==> src/rtl/gate_seq_pkg.sv <==
// Shared types and constants for the gate test sequencer.
// The expected truth table lives here so an OR/XOR variant only edits EXP.
package gate_seq_pkg;

  typedef enum logic [1:0] {
    IDLE  = 2'd0,
    DRIVE = 2'd1,
    DONE  = 2'd2
  } state_t;

  localparam int NUM_VECTORS = 4;

  // Bit i is the expected gate output for {A,B} = i (AND gate).
  localparam logic [NUM_VECTORS-1:0] EXP = 4'b1000;

  function automatic logic exp_bit(input logic [1:0] vec);
    return EXP[vec];
  endfunction

endpackage

==> src/rtl/gate_test_sequencer.sv <==
// Walks a 2-input gate through all four input vectors, checks its output
// against gate_seq_pkg::EXP and reports pass/err_count/fail_mask.
// Optional macro GATE_SEQ_LOOP_EN: keep looping passes while start is held.
module gate_test_sequencer
  import gate_seq_pkg::*;
#(
  parameter int DWELL_CYCLES = 4,
  parameter int ERR_W        = 4
) (
  input  logic             clk,
  input  logic             rst,
  input  logic             start,
  output logic             gate_a,
  output logic             gate_b,
  input  logic             gate_f,
  output logic             busy,
  output logic             done,
  output logic             pass,
  output logic [ERR_W-1:0] err_count,
  output logic [3:0]       fail_mask,
  output logic [1:0]       vec_idx
);

  localparam int CNT_W = $clog2(DWELL_CYCLES);

  state_t                          r_state, w_nxt_state;
  logic [CNT_W-1:0]                r_cnt, w_nxt_cnt;
  logic [1:0]                      r_vec, w_nxt_vec;
  logic [ERR_W-1:0]                r_err, w_nxt_err;
  logic [NUM_VECTORS-1:0]          r_mask, w_nxt_mask;
  logic                            r_pass, w_nxt_pass;
  logic                            r_done, w_nxt_done;
  logic [1:0]                      r_ab, w_nxt_ab;

  logic                            w_last;
  logic                            w_mis;
  logic [ERR_W-1:0]                w_err_s;

  assign w_last  = (r_cnt == CNT_W'(DWELL_CYCLES - 1));
  assign w_mis   = (gate_f != exp_bit(r_vec));
  // Error count after this cycle's sample; saturates at all-ones.
  assign w_err_s = (w_mis && (r_err != '1)) ? r_err + ERR_W'(1) : r_err;

  always_comb begin
    w_nxt_state = r_state;
    w_nxt_cnt   = r_cnt;
    w_nxt_vec   = r_vec;
    w_nxt_err   = r_err;
    w_nxt_mask  = r_mask;
    w_nxt_pass  = r_pass;
    w_nxt_done  = 1'b0;
    case (r_state)
      IDLE: begin
        if (start) begin
          w_nxt_state = DRIVE;
          w_nxt_cnt   = '0;
          w_nxt_vec   = '0;
          w_nxt_err   = '0;
          w_nxt_mask  = '0;
          w_nxt_pass  = 1'b0;
        end
      end
      DRIVE: begin
        w_nxt_cnt = r_cnt + CNT_W'(1);
        if (w_last) begin
          w_nxt_cnt = '0;
          w_nxt_err = w_err_s;
          if (w_mis) w_nxt_mask[r_vec] = 1'b1;
          if (r_vec == 2'(NUM_VECTORS - 1)) begin
            w_nxt_done = 1'b1;
            w_nxt_pass = (w_err_s == '0);
`ifdef GATE_SEQ_LOOP_EN
            if (start) w_nxt_vec = '0;
            else       w_nxt_state = DONE;
`else
            w_nxt_state = DONE;
`endif
          end else begin
            w_nxt_vec = r_vec + 2'd1;
          end
        end
      end
      DONE: begin
        w_nxt_state = IDLE;
      end
      default: begin
        w_nxt_state = IDLE;
      end
    endcase
    // Gate inputs are registered from the next-state view so they line up with DRIVE.
    w_nxt_ab = (w_nxt_state == DRIVE) ? w_nxt_vec : 2'b00;
  end

  always_ff @(posedge clk) begin
    if (rst) begin
      r_state <= IDLE;
      r_cnt   <= '0;
      r_vec   <= '0;
      r_err   <= '0;
      r_mask  <= '0;
      r_pass  <= 1'b0;
      r_done  <= 1'b0;
      r_ab    <= 2'b00;
    end else begin
      r_state <= w_nxt_state;
      r_cnt   <= w_nxt_cnt;
      r_vec   <= w_nxt_vec;
      r_err   <= w_nxt_err;
      r_mask  <= w_nxt_mask;
      r_pass  <= w_nxt_pass;
      r_done  <= w_nxt_done;
      r_ab    <= w_nxt_ab;
    end
  end

  assign gate_a    = r_ab[1];
  assign gate_b    = r_ab[0];
  assign busy      = (r_state != IDLE);
  assign done      = r_done;
  assign pass      = r_pass;
  assign err_count = r_err;
  assign fail_mask = r_mask;
  assign vec_idx   = r_vec;

endmodule

==> config.mk <==
export PLATFORM = ihp-sg13g2
export DESIGN_NAME = gate_test_sequencer
export DESIGN_NICKNAME = d
export VERILOG_FILES = /design/src/rtl/gate_seq_pkg.sv /design/src/rtl/gate_test_sequencer.sv
export SDC_FILE = /design/constraint.sdc
export NUM_CORES = 1
export LEC_CHECK = 0
export BUFFER_PORTS_ARGS = -buffer_cell sg13g2_buf_2
export CORE_AREA = 25 25 88 91
export DETAILED_ROUTE_END_ITERATION = 10
export DIE_AREA = 0 0 113 116
export MAX_ROUTING_LAYER = Metal4
export PLACE_DENSITY_LB_ADDON = 0.05
export SYNTH_ARGS = -nofsm -noshare
export SYNTH_HDL_FRONTEND = slang
export SYNTH_SLANG_ARGS = --single-unit
==> constraint.sdc <==
create_clock -name clk -period 1.4 [get_ports clk]
set_input_delay 0.07 -clock clk [delete_from_list [all_inputs] [get_ports clk]]
set_output_delay 0.07 -clock clk [all_outputs]
set_load 0.01 [all_outputs]
==> reports/qor.txt, run 1 <==
Worst-margin pin slew: 0.2632 ns
Crit Path Class: reg -> reg
Worst-path clk slew: 0.06 ns
Grt ovf: 0
HPWL after DPL: 2358 um
# fillers: 254
DR pass1 iterations: 4
Status: finished clean
Post-DP Area: 0.001882 mm2
DRT antenna net count: 0
Row count: 17
Die width: 113 um
CP cell instances: and2_2, xor2_1, nand4_1, o21ai_1
Final period utilization: 86.97%
DRC: 0
Worst reg2reg setup slack: 0.18 ns
Mapped Cells: 96
Crit path buffers/inverters: 0
Max-slew violations: 0
Port Buffer Count: 18
RSZ-0062 raised after global routing: no
Worst skew pair latency: 0.20 ns
Die area: 0.01311 mm2
Library cells used by synthesis: 25
Hold Crit Class: in -> reg
Syn-to-layout area delta: 20.27%
WHS Path Cells: 2
Endpoint class of the critical path: flip-flop
Final hold vios: 0
Max-fanout violation count: 0
Combined area of the multi-input logic cells: 644.1 um2
Tmin final: 1.218 ns
# placed instances: 131
CP top delay family: simple AND/OR/NAND/NOR gates
Ports: 19
Ant. Diodes: 0
Layout Skew: 0.005180 ns
Routed vias/inst: 5.312
Pwr Total: 0.9433 mW
N_taps: 0
DRT Wirelength: 2969 um
CTS resizes: 0
#FFs+latches synth: 18
Startpoint class of the critical path: flip-flop
Htree depth: 2
Sink Count: 18
CTS Buf Count: 5
Pleak: 133.3 nW
Initial drt markers: 91
Syn. warnings: 1
GRT Util Overall: 4.708%
Global placer's final weighted congestion: 0.6052
Min-delay src: rst
Post-Layout Cell Count: 138
Max Fclk: 821.3 MHz
CTS tree: built
Final #Nets: 142
Share of cells above drive strength 1: 19.57%
Synth Cell Area: 0.001611 mm2
Endpoints failing setup: 0
Hold Buf Count CTS: 0
First-pass GRT wire length: 4737 um
Max_cap viols: 0
Worst slew margin: 89.50%
CTS root buf: buf_2
Largest net degree at the start of global routing: 9
R2R Path Start: vec_idx[0]
Crit-path max FO: 8
Setup Fix Bufs, Post-CTS: 0
Worst path slowest cell: dfrbpq_1
R2R cell count: 4
Bufs on Longest Clock Path: 2
Syn_area_per_cell: 16.78 um2
Sequential fraction of the synthesis area: 54.74%
Starting density of the core: 40.18%
Peak supply drop: 3462 uV
Post-route cell area: 0.001938 mm2
RR Endpoint: fail_mask[2]
Hold EP: r_cnt[0]
Die height: 116 um
Critical path arrival: 1.28 ns
Total power per unit cell area: 486.8 mW/mm2
Core box area: 0.004010 mm2
Routed len/inst: 21.51 um
Initial antenna violation count: 0
Vias in the first global route: 723
TNS Setup: 0 ns
Slowest stage delay, CP: 0.26 ns
Reg area: 881.8 um2
Layout Utilization: 48.33%
Routed via count: 733
Most frequent cells in the layout: buf_2 (23), dfrbpq_1 (18), tiehi (18)
Most common cell after layout, fill and taps aside: buf_2
Worst Path Required: 1.46 ns
## state kept, by name, indices dropped and copies added (netlist names)
name	flops
fail_mask	4
r_cnt	2
pass	1
done	1
err_count	4
r_state	2
vec_idx	2
r_ab	2
## metrics by stage
stage	hold slack (ns)	worst slack, ns
floorplan	0.1259	0.3272
global placement	0.2612	0.2948
detailed placement	0.2634	0.2163
CTS	0.04863	0.1894
global route	0.04340	0.04650
finish	0.05034	0.1824
## worst max path at each step
stage	from	to	slack, ns	depth (start not counted)
finish	vec_idx[0]	fail_mask[2]	0.18	4
CTS	vec_idx[0]	fail_mask[2]	0.19	4
floorplan	vec_idx[0]	fail_mask[0]	0.33	5
global placement	vec_idx[0]	fail_mask[0]	0.29	4
detailed placement	vec_idx[0]	fail_mask[2]	0.22	4
global route	vec_idx[0]	fail_mask[0]	0.05	4
## synthesized netlist by cell type
master     n  share of area [%]
dfrbpq_1  18                 55
inv_1     10                3.4
o21ai_1    9                5.1
nor2_1     8                3.6
a22oi_1    7                4.7
nand2b_1   7                3.9
nand2_1    6                2.7
a21oi_1    5                2.8
and2_1     5                2.8
nand3_1    3                1.7
nand4_1    3                2.0
nand3b_1   2                1.6
a21o_1     1               0.79
a221oi_1   1               0.90
and2_2     1               0.68
and3_1     1               0.79
buf_8      1                1.5
mux2_2     1                1.2
nor2b_1    1               0.56
nor3_1     1               0.56
nor3_2     1                1.0
nor4_1     1               0.68
or3_2      1               0.90
tiehi      1               0.45
xor2_1     1               0.90
## routing by layer
layer	wire length, um	part of all wire [%]	GRT usage (%)
Metal2	1686	57	8.861
Metal3	1260	42	5.151
Metal4	22	0.74	0
Metal5	0	0	-
## cell families (layout without fill, tap and decap cells)
group / count (synthesis) / count (layout) / share of synthesized area (%)
DFF: 18 / 18 / 54.74
buffers and inverters: 11 / 36 / 4.843
AOI/OAI and AO/OA: 23 / 23 / 14.29
muxes: 1 / 1 / 1.239
other: 1 / 18 / 0.4505
and+or+nand+nor: 41 / 41 / 23.54
xor gates and xnor gates: 1 / 1 / 0.9010
## power breakdown
group          total [mW]  internal (mW)  switching [mW]
Combinational      0.0456         0.0160          0.0296
Sequential          0.707          0.700         0.00636
Clock               0.191         0.0752           0.116
## worst reg2reg max path, stage by stage (launching register included)
cell      delay [ns]
dfrbpq_1        0.26
and2_2          0.18
xor2_1          0.24
nand4_1         0.26
o21ai_1         0.14
## cell type report
class | instances | area share, %
flip-flops and latches | 18 | 45.51
multi-input cells | 66 | 33.24
repair buffers | 19 | 8.802
inverters | 10 | 2.809
clock buffers | 5 | 2.341
tie cells | 18 | 6.742
clock inverters | 2 | 0.5618
Power figures use the tool's default switching activity.
==> run 2, diff against run 1 <==
--- a/config.mk
+++ b/config.mk
@@ -9,6 +9,7 @@
 export CORE_AREA = 25 25 88 91
 export DETAILED_ROUTE_END_ITERATION = 10
 export DIE_AREA = 0 0 113 116
+export HOLD_SLACK_MARGIN = 0.1
 export MAX_ROUTING_LAYER = Metal4
 export PLACE_DENSITY_LB_ADDON = 0.05
 export SYNTH_ARGS = -nofsm -noshare
==> run 2 against run 1 <==
Net effect: die area stayed put; non-clock buffer count is 2 higher; core utilization is 0.81 points higher; wire length is 1.3% higher; sequential power hardly changed; global-route usage is 0.054 points higher; worst setup slack hardly changed; clock power hardly changed.
==> reports/qor.txt, run 2 (synthesis gave the netlist of run 1 again) <==
DRT antenna net count: 0
Share of cells above drive strength 1: 19.29%
Crit-path max FO: 8
RR Endpoint: fail_mask[2]
Switch share: 16.09%
Bufs on Longest Clock Path: 2
DRT Wirelength: 3007 um
Crit Path Class: reg -> reg
Row count: 17
Die height: 116 um
Endpoints failing setup: 0
HPWL after DPL: 2358 um
Hold Crit Class: in -> reg
Tmin final: 1.217 ns
Port Buffer Count: 18
Max Fclk: 821.5 MHz
Largest net degree at the start of global routing: 9
Htree depth: 2
Hold EP: err_count[0]
Max_cap viols: 0
Global placer's final weighted congestion: 0.6052
Clock share of power: 20.2%
Worst-path clk slew: 0.06 ns
Endpoint class of the critical path: flip-flop
Routed len/inst: 21.48 um
Routed via count: 738
CTS root buf: buf_2
Die area: 0.01311 mm2
Final period utilization: 86.95%
Ports: 19
Worst-margin pin slew: 0.2630 ns
Pleak: 132.1 nW
Most frequent cells in the layout: buf_2 (23), dfrbpq_1 (18), tiehi (18)
Min-delay src: start
Syn-to-layout area delta: 22.30%
Worst Path Required: 1.46 ns
Post-route cell area: 0.001970 mm2
RSZ-0062 raised after global routing: no
CTS tree: built
CTS Buf Count: 5
Die width: 113 um
Vias in the first global route: 731
Grt ovf: 0
Max-slew violations: 0
Final #Nets: 144
Combined area of the multi-input logic cells: 644.1 um2
DRC: 0
Routed vias/inst: 5.271
Ant. Diodes: 0
N_taps: 0
Status: finished clean
Peak supply drop: 3462 uV
Final hold vios: 0
R2R Path Start: vec_idx[0]
Setup Fix Bufs, Post-CTS: 0
Worst slew margin: 89.51%
TNS Setup: 0 ns
First-pass GRT wire length: 4802 um
Layout Skew: 0.005185 ns
Sw power: 0.1523 mW
Max-fanout violation count: 0
DR pass1 iterations: 4
Hold WS: 0.1818 ns
# fillers: 251
Combinational fraction of design power: 5.2%
Initial antenna violation count: 0
WHS Path Cells: 4
Worst reg2reg setup slack: 0.18 ns
Most common cell after layout, fill and taps aside: buf_2
Total power per unit cell area: 480.5 mW/mm2
Startpoint class of the critical path: flip-flop
Critical path arrival: 1.28 ns
R2R cell count: 4
Initial drt markers: 74
Post-DP Area: 0.001882 mm2
Reg area: 881.8 um2
Core box area: 0.004010 mm2
Starting density of the core: 40.18%
Worst skew pair latency: 0.20 ns
Power Internal: 0.7944 mW
Sink Count: 18
Seq pwr share: 74.6%
GRT Util Overall: 4.762%
[run 2: cell count changes in the layout (fill, tap and decap cells not counted), sizes merged]
cell | before | now
dlygate4sd3 | 0 | 2
[run 2: worst max-delay path, stage by stage, from the launching register on]
cell      delay (ns)
dfrbpq_1        0.26
and2_2          0.18
xor2_1          0.24
nand4_1         0.26
o21ai_1         0.14
[run 2: routing by layer]
metal | vias to the layer above | wire length (um) | GRT usage, % | part of all wire, %
Metal5 | - | 0 | - | 0
Metal4 | 0 | 15 | 0 | 0.50
Metal3 | 9 | 1260 | 5.151 | 42
Metal2 | 316 | 1731 | 9.037 | 58
Metal1 | 413 | - | - | -
[run 2: worst max-delay path by stage]
stage	start	end	slack, ns
2_1_floorplan	vec_idx[0]	fail_mask[0]	0.33
3_3_place_gp	vec_idx[0]	fail_mask[0]	0.29
3_5_place_dp	vec_idx[0]	fail_mask[2]	0.22
4_1_cts	vec_idx[0]	fail_mask[2]	0.19
5_1_grt	vec_idx[0]	fail_mask[0]	0.05
6_report	vec_idx[0]	fail_mask[2]	0.18
[run 2: per-stage QoR]
stage / utilization (%) / setup slack, ns / power (mW) / std cells
CTS: 49.14 / 0.1894 / 0.9512 / 140
finish: 49.14 / 0.1827 / 0.9468 / 140
floorplan: - / 0.3272 / 0.7449 / 113
global route: 49.14 / 0.04649 / 0.9835 / 140
global placement: 46.92 / 0.2948 / 0.7629 / 131
detailed placement: 46.92 / 0.2163 / 0.7630 / 131
[run 2: layout make-up]
type	count	area share [%]
Multi-Input combinational cell	66	32.69
Inverter	10	2.762
Clock buffer	5	2.302
Clock inverter	2	0.5525
Sequential cell	18	44.75
Tie cell	18	6.630
Timing Repair Buffer	21	10.31
[run 2: repair_timing]
item                      CTS  global route
hold buffers                2             0
hold endpoints to repair    4             0
gates resized for setup     0             0
[run 2: power groups by stage]
stage                     Combinational [mW]  Clock, mW  Sequential (mW)
final                                 0.0491      0.191            0.707
after global routing                  0.0557      0.223            0.705
after CTS                             0.0486      0.197            0.706
after detailed placement              0.0452          0            0.718
after global placement                0.0450          0            0.718
after floorplan                       0.0279          0            0.717
==> run 3, diff against run 2 <==
==> constraint.sdc (replaced) <==
create_clock -name clk -period 1.5 [get_ports clk]
set_input_delay 0.075 -clock clk [delete_from_list [all_inputs] [get_ports clk]]
set_output_delay 0.075 -clock clk [all_outputs]
set_load 0.01 [all_outputs]
==> run 3 against run 2 <==
Net effect: sequential share of layout area did not move; combinational power fell by 9.0%; via count rose by 2.0%; wire length fell by 0.63%; worst hold slack got worse by 0.0016 ns; die area did not move; global-route usage fell by 0.086 points; clock power fell by 6%; register-to-register slack improved by 0.11 ns; non-clock buffer count did not move; critical path type unchanged; critical endpoint unchanged; largest power group unchanged.
==> reports/qor.txt, run 3 (synthesis gave the netlist of run 1 again) <==
DR pass1 iterations: 4
Share of cells above drive strength 1: 19.29%
Most frequent cells in the layout: buf_2 (23), dfrbpq_1 (18), tiehi (18)
Sink Count: 18
Row count: 17
TNS Setup: 0 ns
Worst-margin pin slew: 0.2415 ns
Final #Nets: 144
Endpoints failing setup: 0
Die area: 0.01311 mm2
First-pass GRT wire length: 4730 um
Vias in the first global route: 723
Largest net degree at the start of global routing: 9
CTS tree: built
Switch share: 16.14%
Clock share of power: 20.4%
Max-slew violations: 0
CTS root buf: buf_2
Final period utilization: 80.62%
Routed len/inst: 21.34 um
Initial antenna violation count: 0
Power Internal: 0.7410 mW
Max_cap viols: 0
Critical path arrival: 1.26 ns
Layout Utilization: 49.14%
Sw power: 0.1426 mW
N_taps: 0
Startpoint class of the critical path: flip-flop
Routed vias/inst: 5.379
Tmin final: 1.209 ns
Max-fanout violation count: 0
Final hold vios: 0
Hold Crit Class: in -> reg
Total power per unit cell area: 448.5 mW/mm2
Hold Buf Count CTS: 2
Setup Fix Bufs, Post-CTS: 0
Worst-path clk slew: 0.07 ns
Ports: 19
Crit Path Class: reg -> reg
Max Fclk: 826.9 MHz
Ant. Diodes: 0
Most common cell after layout, fill and taps aside: buf_2
Port Buffer Count: 18
Routed via count: 753
Starting density of the core: 40.18%
Endpoint class of the critical path: flip-flop
Bufs on Longest Clock Path: 2
CTS Buf Count: 5
DRT Wirelength: 2988 um
DRC: 0
Worst Path Required: 1.55 ns
Die width: 113 um
HPWL after DPL: 2319 um
Die height: 116 um
Layout Skew: 0.01724 ns
Seq pwr share: 74.6%
DRT antenna net count: 0
RSZ-0062 raised after global routing: no
Status: finished clean
Core box area: 0.004010 mm2
Global placer's final weighted congestion: 0.6015
GRT Util Overall: 4.676%
CTS resizes: 0
Initial drt markers: 68
Grt ovf: 0
Pleak: 132.5 nW
Syn-to-layout area delta: 22.30%
Combinational fraction of design power: 5.1%
Peak supply drop: 2944 uV
Worst slew margin: 90.37%
Worst skew pair latency: 0.20 ns
Htree depth: 2
Crit-path max FO: 8
==> run 3: metrics by stage <==
step	hold WS, ns	worst slack, ns	std cells	power, mW	area, um2
CTS	0.1677	0.2714	140	0.8929	1970
finish	0.1802	0.2907	140	0.8838	1970
global route	0.1977	0.1825	140	0.9183	1970
global placement	0.2693	0.3817	131	0.7116	1882
floorplan	0.1309	0.4272	113	0.6952	1735
detailed placement	0.2778	0.3212	131	0.7115	1882
==> run 3: final cells by class <==
type                       count  area (um2)
sequential                    18       881.8
tie                           18       130.6
timing repair buffer          21       203.2
multi-input combinational     66       644.1
clock inverter                 2       10.89
inverter                      10       54.43
fill                         248        2039
clock buffer                   5       45.36
==> run 3: power by group through the flow <==
stage	combinational (mW)	sequential, mW	clock [mW]
finish	0.0447	0.659	0.180
CTS	0.0448	0.658	0.190
global placement	0.0415	0.670	0
global route	0.0505	0.658	0.210
detailed placement	0.0415	0.670	0
floorplan	0.0260	0.669	0
==> run 3: critical path, stage by stage (launching register included) <==
cell and delay, ns:
dfrbpq_1 0.27, and2_2 0.18, xor2_1 0.25, nand4_1 0.24
o21ai_1 0.13
==> run 3: layer usage <==
metal	GRT usage (%)	vias to the layer above	wire length, um
Metal5	-	-	0
Metal4	0	0	73
Metal3	5.039	15	1247
Metal2	8.896	324	1667
Metal1	-	414	-
==> run 3: worst paths after layout <==
path,cells after the start,slack (ns),endpoint,from
worst min register to register,2,0.29,fail_mask[0],fail_mask[0]
worst max-delay path,4,0.29,fail_mask[2],vec_idx[0]
worst max register to register,4,0.29,fail_mask[2],vec_idx[0]
worst min-delay path,4,0.18,err_count[0],start
